--- src/rtl/pressure_controller.sv ---
// Airlock chamber pressure controller.
//
// Sequences a pump between two idle pressure states. A request moves the
// chamber from HIGH to LOW (DEPRESS) or LOW to HIGH (PRESS); the pump then
// needs a fixed number of active cycles, and it is only active while both
// doors are closed. An open door pauses the count. Completion raises a
// one-cycle pressureDone pulse.
//
// Ports:
//   clock               rising-edge clock
//   reset               asynchronous, active-high; returns to HIGH
//   startPressurizing   request LOW -> HIGH
//   startDepressurizing request HIGH -> LOW
//   odClosed, idClosed  outer / inner door closed
//   isHighPressure      chamber idle at high pressure
//   pumpOn              pump running this cycle (gated by doors)
//   pumpDir             1 = pressurizing, 0 = depressurizing
//   pressureDone        one-cycle pulse after reaching the new idle state
//   remaining           active pump cycles left, 0 when idle
//
// PRESS_CYCLES and DEPRESS_CYCLES must lie in 1..2^CNT_W-1.
module pressure_controller #(
    parameter int PRESS_CYCLES   = 8,
    parameter int DEPRESS_CYCLES = 5,
    parameter int CNT_W          = 4
) (
    input  logic             clock,
    input  logic             reset,
    input  logic             startPressurizing,
    input  logic             startDepressurizing,
    input  logic             odClosed,
    input  logic             idClosed,
    output logic             isHighPressure,
    output logic             pumpOn,
    output logic             pumpDir,
    output logic             pressureDone,
    output logic [CNT_W-1:0] remaining
);

    typedef enum logic [1:0] {
        HIGH    = 2'd0,
        LOW     = 2'd1,
        PRESS   = 2'd2,
        DEPRESS = 2'd3
    } state_t;

    localparam logic [CNT_W-1:0] PRESS_LOAD   = CNT_W'(PRESS_CYCLES);
    localparam logic [CNT_W-1:0] DEPRESS_LOAD = CNT_W'(DEPRESS_CYCLES);
    localparam logic [CNT_W-1:0] CNT_ONE      = CNT_W'(1);

    state_t           state, state_next;
    logic [CNT_W-1:0] count, count_next;
    logic             done, done_next;
    logic             doors_closed;
    logic             pumping;

    assign doors_closed = odClosed & idClosed;
    assign pumping      = (state == PRESS) || (state == DEPRESS);

    always_ff @(posedge clock or posedge reset) begin
        if (reset) begin
            state <= HIGH;
            count <= '0;
            done  <= 1'b0;
        end else begin
            state <= state_next;
            count <= count_next;
            done  <= done_next;
        end
    end

    always_comb begin
        state_next = state;
        count_next = count;
        done_next  = 1'b0;
        unique case (state)
            HIGH: begin
                // Simultaneous requests are ambiguous and ignored.
                if (startDepressurizing && !startPressurizing) begin
                    state_next = DEPRESS;
                    count_next = DEPRESS_LOAD;
                end
            end
            LOW: begin
                if (startPressurizing && !startDepressurizing) begin
                    state_next = PRESS;
                    count_next = PRESS_LOAD;
                end
            end
            PRESS, DEPRESS: begin
                // Requests are ignored while pumping; an open door freezes
                // both count and state.
                if (doors_closed) begin
                    if (count == CNT_ONE) begin
                        state_next = (state == PRESS) ? HIGH : LOW;
                        count_next = '0;
                        done_next  = 1'b1;
                    end else begin
                        count_next = count - CNT_ONE;
                    end
                end
            end
            default: begin
                state_next = HIGH;
                count_next = '0;
            end
        endcase
    end

    // Door inputs gate the pump combinationally so an opened door stops it
    // in the same cycle rather than one edge later.
    assign pumpOn         = pumping && doors_closed;
    assign pumpDir        = (state == PRESS);
    assign isHighPressure = (state == HIGH);
    assign pressureDone   = done;
    assign remaining      = count;

endmodule
--- config.mk ---
export PLATFORM = ihp-sg13g2
export DESIGN_NAME = pressure_controller
export DESIGN_NICKNAME = d
export VERILOG_FILES = /design/src/rtl/pressure_controller.sv
export SDC_FILE = /design/constraint.sdc
export NUM_CORES = 1
export LEC_CHECK = 0
export BUFFER_PORTS_ARGS = -buffer_cell sg13g2_buf_2
export CORE_AREA = 20 20 83 86
export DETAILED_ROUTE_END_ITERATION = 6
export DIE_AREA = 0 0 103 106
export HOLD_SLACK_MARGIN = 0.02
export PLACE_DENSITY_LB_ADDON = 0.08
export SYNTH_ARGS = -nofsm -noshare
export SYNTH_HDL_FRONTEND = slang
export SYNTH_SLANG_ARGS = --single-unit
--- constraint.sdc ---
create_clock -name clock -period 1.9 [get_ports clock]
set_input_delay 0.38 -clock clock [delete_from_list [all_inputs] [get_ports clock]]
set_output_delay 0.38 -clock clock [all_outputs]
set_load 0.1 [all_outputs]
Word-level counts from Yosys, hierarchy flattened
Cells that the tools add are included.

Input port bits: 6. Bits in registers: 7. Output and inout bits: 8. Logic and storage cells: 37.

Multiplexer cells: 14. $add $sub $neg: 1. Bitwise gates (word level): 1. Reductions and logical operators: 10. Equal/unequal tests: 8.

Operator list (count): two-way mux 4 bit (4); case mux 4 bit (3 select lines) (1); two-way mux 2 bit (4); != test 2 bit, second input constant (3); case mux 2 bit (3 select lines) (1); == test 2 bit, second input constant (2); == test 4 x 1 -> 1 bit, second input constant (1); two-way mux 1 bit (4); AND reduction 4 bit (1); subtractor 4 x 1 -> 4 bit, second input constant (1); logical AND 1 bit (3); AND reduction 3 bit (1); == test 2 x 1 -> 1 bit, second input constant (1); zero test 1 bit (2); zero test 2 bit (1); != test 2 x 1 -> 1 bit, second input constant (1); OR reduction 2 bit (1); AND 1 bit (1); logical OR 1 bit (1).

Longest topological paths before layout
Gate-level depths: netlist of run 1.

Word-level depth: 5. Depth in mapped cells: 4. Mapped depth without buffers: 4.

Worst setup path before layout of run 1
Ideal clock, no wire load.

Path type: reg-to-output. Start: reg state[1]. End: out pumpDir. Arrival: 0.953 ns. Slack: 0.567 ns. Required time: 1.520 ns. Cell stages (with the launch flop): 3. Buffers on the path: 0. Path through: dfrbpq_1 inv_1 nor2_1.

Longest elaborated chain between the ends: 1.

RTL lines: start: declaration (line 51) `state_t state, state_next;`; start signal: assignment (line 66) `state <= state_next;`; == test 2 bit (line 113) `assign pumpDir = (state == PRESS);`; end: declaration (line 35) `output logic pumpDir,`.

Every way passes these cells.

Worst setup path in the final report of run 1
Start: in idClosed. End: out pumpOn.

Longest elaborated chain between the ends: 2.

RTL lines: start: declaration (line 32) `input logic idClosed,`; AND 1 bit (line 57) `assign doors_closed = odClosed & idClosed;`; logical AND 1 bit (line 112) `assign pumpOn = pumping && doors_closed;`; end: declaration (line 34) `output logic pumpOn,`.

Every way passes these cells.

==> results of run 1 <==
[per-layer routing]
layer | vias to the layer above | global-route usage (%) | wire, um
Metal2 | 155 | 5.15 | 784
Metal3 | 0 | 3.75 | 768
Metal5 | - | 0 | 0
Metal4 | 0 | 0 | 0
Metal1 | 195 | - | -
[where the power goes]
group          internal (uW)  switching [uW]  total (uW)
clock                   32.8            38.2        71.2
combinational           79.1             208         287
sequential               257            38.5         296
total                    369             285         654
[area by class of cell]
type                    count  area, um^2
clock buffers               3        27.2
clock inverters             1        5.44
fillers                   284        2930
inverters                   4        21.8
multi-input cells          35         330
flip-flops and latches      7         343
repair buffers             13         118
[worst max-delay path: stages]
cell and delay [ns]:
buf_2 0.05, and2_1 0.12, nand2_1 0.09, inv_1 0.04, buf_2 0.21
[flip-flops by register name (all words and copies together) (netlist names)]
signal,cells
remaining,4
state,2
pressureDone,1
[cells in the final DEF (no fill, tap or decap), types with 2 or more instances in the layout]
master / Yosys / routed
o21ai_1: 2 / 2
nand2b_1: 3 / 3
a21oi_1: 7 / 7
buf_2: 0 / 16
nand2_1: 3 / 3
a21o_1: 2 / 2
nor2_1: 8 / 8
dfrbpq_1: 7 / 7
inv_1: 4 / 5
[final timing paths]
| path | endpoint | startpoint | cells after the start |
|---|---|---|---|
| setup / recovery | pumpOn | idClosed | 5 |
| hold / removal | remaining[3] | remaining[3] | 1 |
| setup reg to reg | remaining[0] | state[0] | 4 |
| hold reg to reg | remaining[3] | remaining[3] | 1 |
| max in group asynchronous | state[0] | reset | 2 |
| min in group asynchronous | remaining[1] | reset | 2 |
[kinds of logic after synthesis]
kind of cell | synth area share (%)
AND/OR/NAND/NOR | 25.8
AO/OA/AOI/OAI | 19.1
flip-flops | 49.3
buffers and inverters | 3.13
multiplexers | 2.61
[synth_stat cells (all sizes together)]
cell type / instances / area, um^2
nor2: 8 / 58.1
a21oi: 7 / 63.5
dfrbpq: 7 / 343
inv: 4 / 21.8
nand2: 3 / 21.8
nand2b: 3 / 27.2
a21o: 2 / 25.4
nor2b: 2 / 21.8
o21ai: 2 / 18.1
or2: 2 / 20.0
a221oi: 1 / 14.5
a22oi: 1 / 10.8
and2: 1 / 9.07
mux2: 1 / 18.1
nand3b: 1 / 12.7
nor3: 1 / 9.07
[per-stage QoR]
stage | cell area, um^2 | util (%) | setup WS [ns] | hold WS (ns) | cells
after floorplan | 695 | - | 0.567 | 0.320 | 46
after global placement | 813 | 21.5 | 0.621 | 0.334 | 59
after detailed placement | 813 | 21.5 | 0.606 | 0.329 | 59
after CTS | 846 | 22.4 | 0.604 | 0.351 | 63
after global routing | 846 | 22.4 | 0.566 | 0.369 | 63
final | 846 | 22.4 | 0.626 | 0.345 | 63
==> results.py, run 1 <==
metrics = {
    "sta": {
        "post-route-min-period_ns": 1.27,
        "drv_fanout": 0,
        "hold_violations": 0,
        "grt_setup_unrepaired": "no",
        "clock_skew_ns": 0.00164,
        "finalSetupTns_ns": 0,
        "slew_headroom_pct": 91.4,
        "setup_viol": 0,
        "drv_slew": 0,
        "period_share_pct": 67.1,
        "max_clock_freq_mhz": 785,
        "worstMarginPinSlew_ns": 0.216,
    },
    "clocking": {
        "ctsResizeCount": 0,
        "clk_pin_slew_ns": 0.05,
        "cts_tree": "done",
        "root_buffer": "buf_2",
        "cts_buffers": 3,
        "insertion_delay_ns": 0.15,
        "cts.sinks": 7,
        "htree_levels": 1,
        "cts_setup_buffers": 0,
        "cts_buffer_depth": 2,
        "cts_hold_buffers": 0,
    },
    "synth": {
        "ys_seq_area_share_pct": 49.3,
        "synth_area_um2": 695,
        "synth_fp_nets": 52,
        "synth_cell_types": 18,
        "syn_inst": 46,
        "ys_warn_count": 1,
        "ys_ff_latch": 7,
        "avgSynthCellArea_um2": 15.1,
    },
    "run": {
        "drv_cap": 0,
    },
    "global_routing": {
        "grt_overflow_total": 0,
        "grt_pass1_vias": 384,
        "grt_pass1_wl_um": 2460,
        "grt_max_degree": 9,
        "antenna_found_initial": 0,
        "grt_util_all_layers_pct": 2.18,
    },
    "die": {
        "die_h_um": 106,
        "num_io_pins": 14,
        "num_tap_cells": 0,
        "dieWidth_um": 103,
        "core_area_um2": 3770,
        "start_util_pct": 18.4,
        "dieArea_um2": 10900,
        "fp-row-count": 16,
    },
    "drt": {
        "wl_per_cell_um": 24.7,
        "drtPass1Iterations": 4,
        "drt_wl_total_um": 1550,
        "drt_first_iter_violations": 25,
        "vias_per_cell": 5.56,
        "ant_nets": 0,
        "drcViolationCount": 0,
        "vias": 350,
    },
    "final_layout": {
        "diodes": 0,
        "syn_to_final_growth_pct": 21.7,
        "drive_above_1_share_pct": 28.6,
        "nNetsFinal": 70,
    },
    "place": {
        "hpwl_um": 1200,
        "io_buffers": 13,
        "gp_congestion": 0.475,
    },
    "critical_path": {
        "cp.arrival_ns": 0.89,
        "worstPathMaxFanout": 4,
        "crit_required_ns": 1.52,
        "endpoint_kind": "output port",
        "ff2ff_setup_slack_ns": 0.96,
        "worstSetupPathType": "input port to output port",
        "critPathLaunchType": "input port",
    },
    "worst_hold_path": {
        "hp-class": "flip-flop to flip-flop",
    },
    "power": {
        "vdd.ir_drop.worst_mv": 2.52,
        "p_total_uw": 654,
        "power_leakage_uw": 0.183,
        "p_per_area_nw_per_um2": 773,
    },
    "status": {
        "status": "finished clean",
    },
}
Power figures use the tool's default switching activity.
==> run 2: changes to the inputs <==
- clock period: 1.9 -> 1.05 ns (I/O delays scaled with it)
==> run 2 against run 1 <==
Clock skew rose by 0.00057 ns; cell area increased by 4.3%; critical endpoint unchanged; first-iteration DRC count decreased by 56%; sequential power rose by 80%.
==> results.py, run 2 (synthesis gave the netlist of run 1 again) <==
metrics = {
    "clocking": {
        "cts.sinks": 7,
        "htree_levels": 1,
        "insertion_delay_ns": 0.15,
        "cts_hold_buffers": 0,
        "cts_buffers": 3,
        "cts_setup_buffers": 0,
        "cts_buffer_depth": 2,
        "cts_tree": "done",
        "clk_pin_slew_ns": 0.05,
        "root_buffer": "buf_2",
        "ctsResizeCount": 1,
    },
    "sta": {
        "max_clock_freq_mhz": 1020,
        "worstMarginPinSlew_ns": 0.217,
        "slew_headroom_pct": 91.4,
        "finalSetupTns_ns": 0,
        "period_share_pct": 93.1,
        "worst_hold_slack_ns": 0.210,
        "drv_fanout": 0,
        "worst_slack_ns": 0.0728,
        "grt_setup_unrepaired": "no",
        "hold_violations": 0,
        "clock_skew_ns": 0.00221,
        "setup_viol": 0,
        "drv_slew": 0,
        "post-route-min-period_ns": 0.977,
    },
    "drt": {
        "drcViolationCount": 0,
        "drtPass1Iterations": 4,
        "wl_per_cell_um": 22.1,
        "vias_per_cell": 5.41,
        "vias": 357,
        "drt_wl_total_um": 1460,
        "ant_nets": 0,
        "drt_first_iter_violations": 11,
    },
    "global_routing": {
        "grt_util_all_layers_pct": 2.13,
        "antenna_found_initial": 0,
        "grt_pass1_vias": 404,
        "grt_pass1_wl_um": 2430,
        "grt_overflow_total": 0,
        "grt_max_degree": 8,
    },
    "final_layout": {
        "final_cells": 66,
        "final_common_cell": "buf_2",
        "drive_above_1_share_pct": 31.8,
        "syn_to_final_growth_pct": 26.9,
        "nNetsFinal": 73,
        "layout.cells.most_common_list": "15 x buf_2, 7 x a21oi_1, 7 x dfrbpq_1, 6 x nor2_1, 4 x inv_1",
        "largest_reg_flops": 4,
        "diodes": 0,
    },
    "power": {
        "power_leakage_uw": 0.182,
        "swShare_pct": 43.2,
        "vdd.ir_drop.worst_mv": 3.66,
        "seqPwrFrac_pct": 44.9,
        "pwr-share-comb_pct": 45.0,
        "switchingPower_uw": 514,
        "clockPowerShare_pct": 10.1,
        "p_total_uw": 1190,
        "p_int_uw": 675,
        "p_per_area_nw_per_um2": 1350,
    },
    "critical_path": {
        "r2r_cells": 4,
        "critPathLaunchType": "flip-flop",
        "crit_required_ns": 0.84,
        "worstSetupPathType": "flip-flop to output port",
        "worstPathMaxFanout": 6,
        "cp.arrival_ns": 0.77,
        "endpoint_kind": "output port",
    },
    "place": {
        "post-place-ws_ns": 0.0436,
        "dp.cells": 62,
        "io_buffers": 13,
        "hpwl_um": 1210,
        "gp_congestion": 0.478,
    },
    "run": {
        "drv_cap": 0,
    },
    "die": {
        "dieArea_um2": 10900,
        "core_area_um2": 3770,
        "num_tap_cells": 0,
        "num_io_pins": 14,
        "start_util_pct": 18.4,
        "die_h_um": 106,
        "fp-row-count": 16,
        "dieWidth_um": 103,
    },
    "worst_hold_path": {
        "hp-class": "input port to flip-flop",
        "min_path_cells": 2,
    },
    "status": {
        "status": "finished clean",
    },
}
-- run 2: metrics by stage --
| stage | instance area, um^2 | util [%] |
|---|---|---|
| floorplan | 702 | - |
| global placement | 842 | 22.3 |
| detailed placement | 842 | 22.3 |
| CTS | 880 | 23.3 |
| global route | 882 | 23.4 |
| finish | 882 | 23.4 |
-- run 2: worst paths after layout --
path,slack (ns),endpoint,startpoint
max reg2reg,0.14,remaining[0],state[1]
max,0.07,pumpOn,state[1]
min in group asynchronous,0.43,pressureDone,reset
max in group asynchronous,0.60,remaining[3],reset
min,0.21,state[0],startPressurizing
min reg2reg,0.34,state[0],state[0]
-- run 2: area by class of cell --
type	count	area, um^2
Inverter	4	23.6
Clock buffer	3	27.2
Sequential cell	7	343
Multi-Input combinational cell	35	337
Clock inverter	1	5.44
Fill cell	277	2890
Timing Repair Buffer	16	145
-- run 2: critical path, cell delays in order, from the launching register on --
cell	delay (ns)
dfrbpq_1	0.27
nand2_1	0.10
inv_1	0.04
buf_2	0.21
-- run 2: power groups by stage --
| stage | Sequential, uW | Clock [uW] | Combinational [uW] |
|---|---|---|---|
| 3_3_place_gp | 544 | 0 | 541 |
| 6_report | 533 | 121 | 535 |
| 5_1_grt | 546 | 136 | 573 |
| 2_1_floorplan | 769 | 0 | 191 |
| 3_5_place_dp | 540 | 0 | 538 |
| 4_1_cts | 535 | 125 | 542 |
-- run 2: routing by layer --
layer / vias to the layer above / routed length [um] / GRT usage, %
Metal1: 201 / - / -
Metal2: 152 / 692 / 4.78
Metal3: 4 / 754 / 3.85
Metal4: 0 / 13 / 0
Metal5: - / 0 / 0
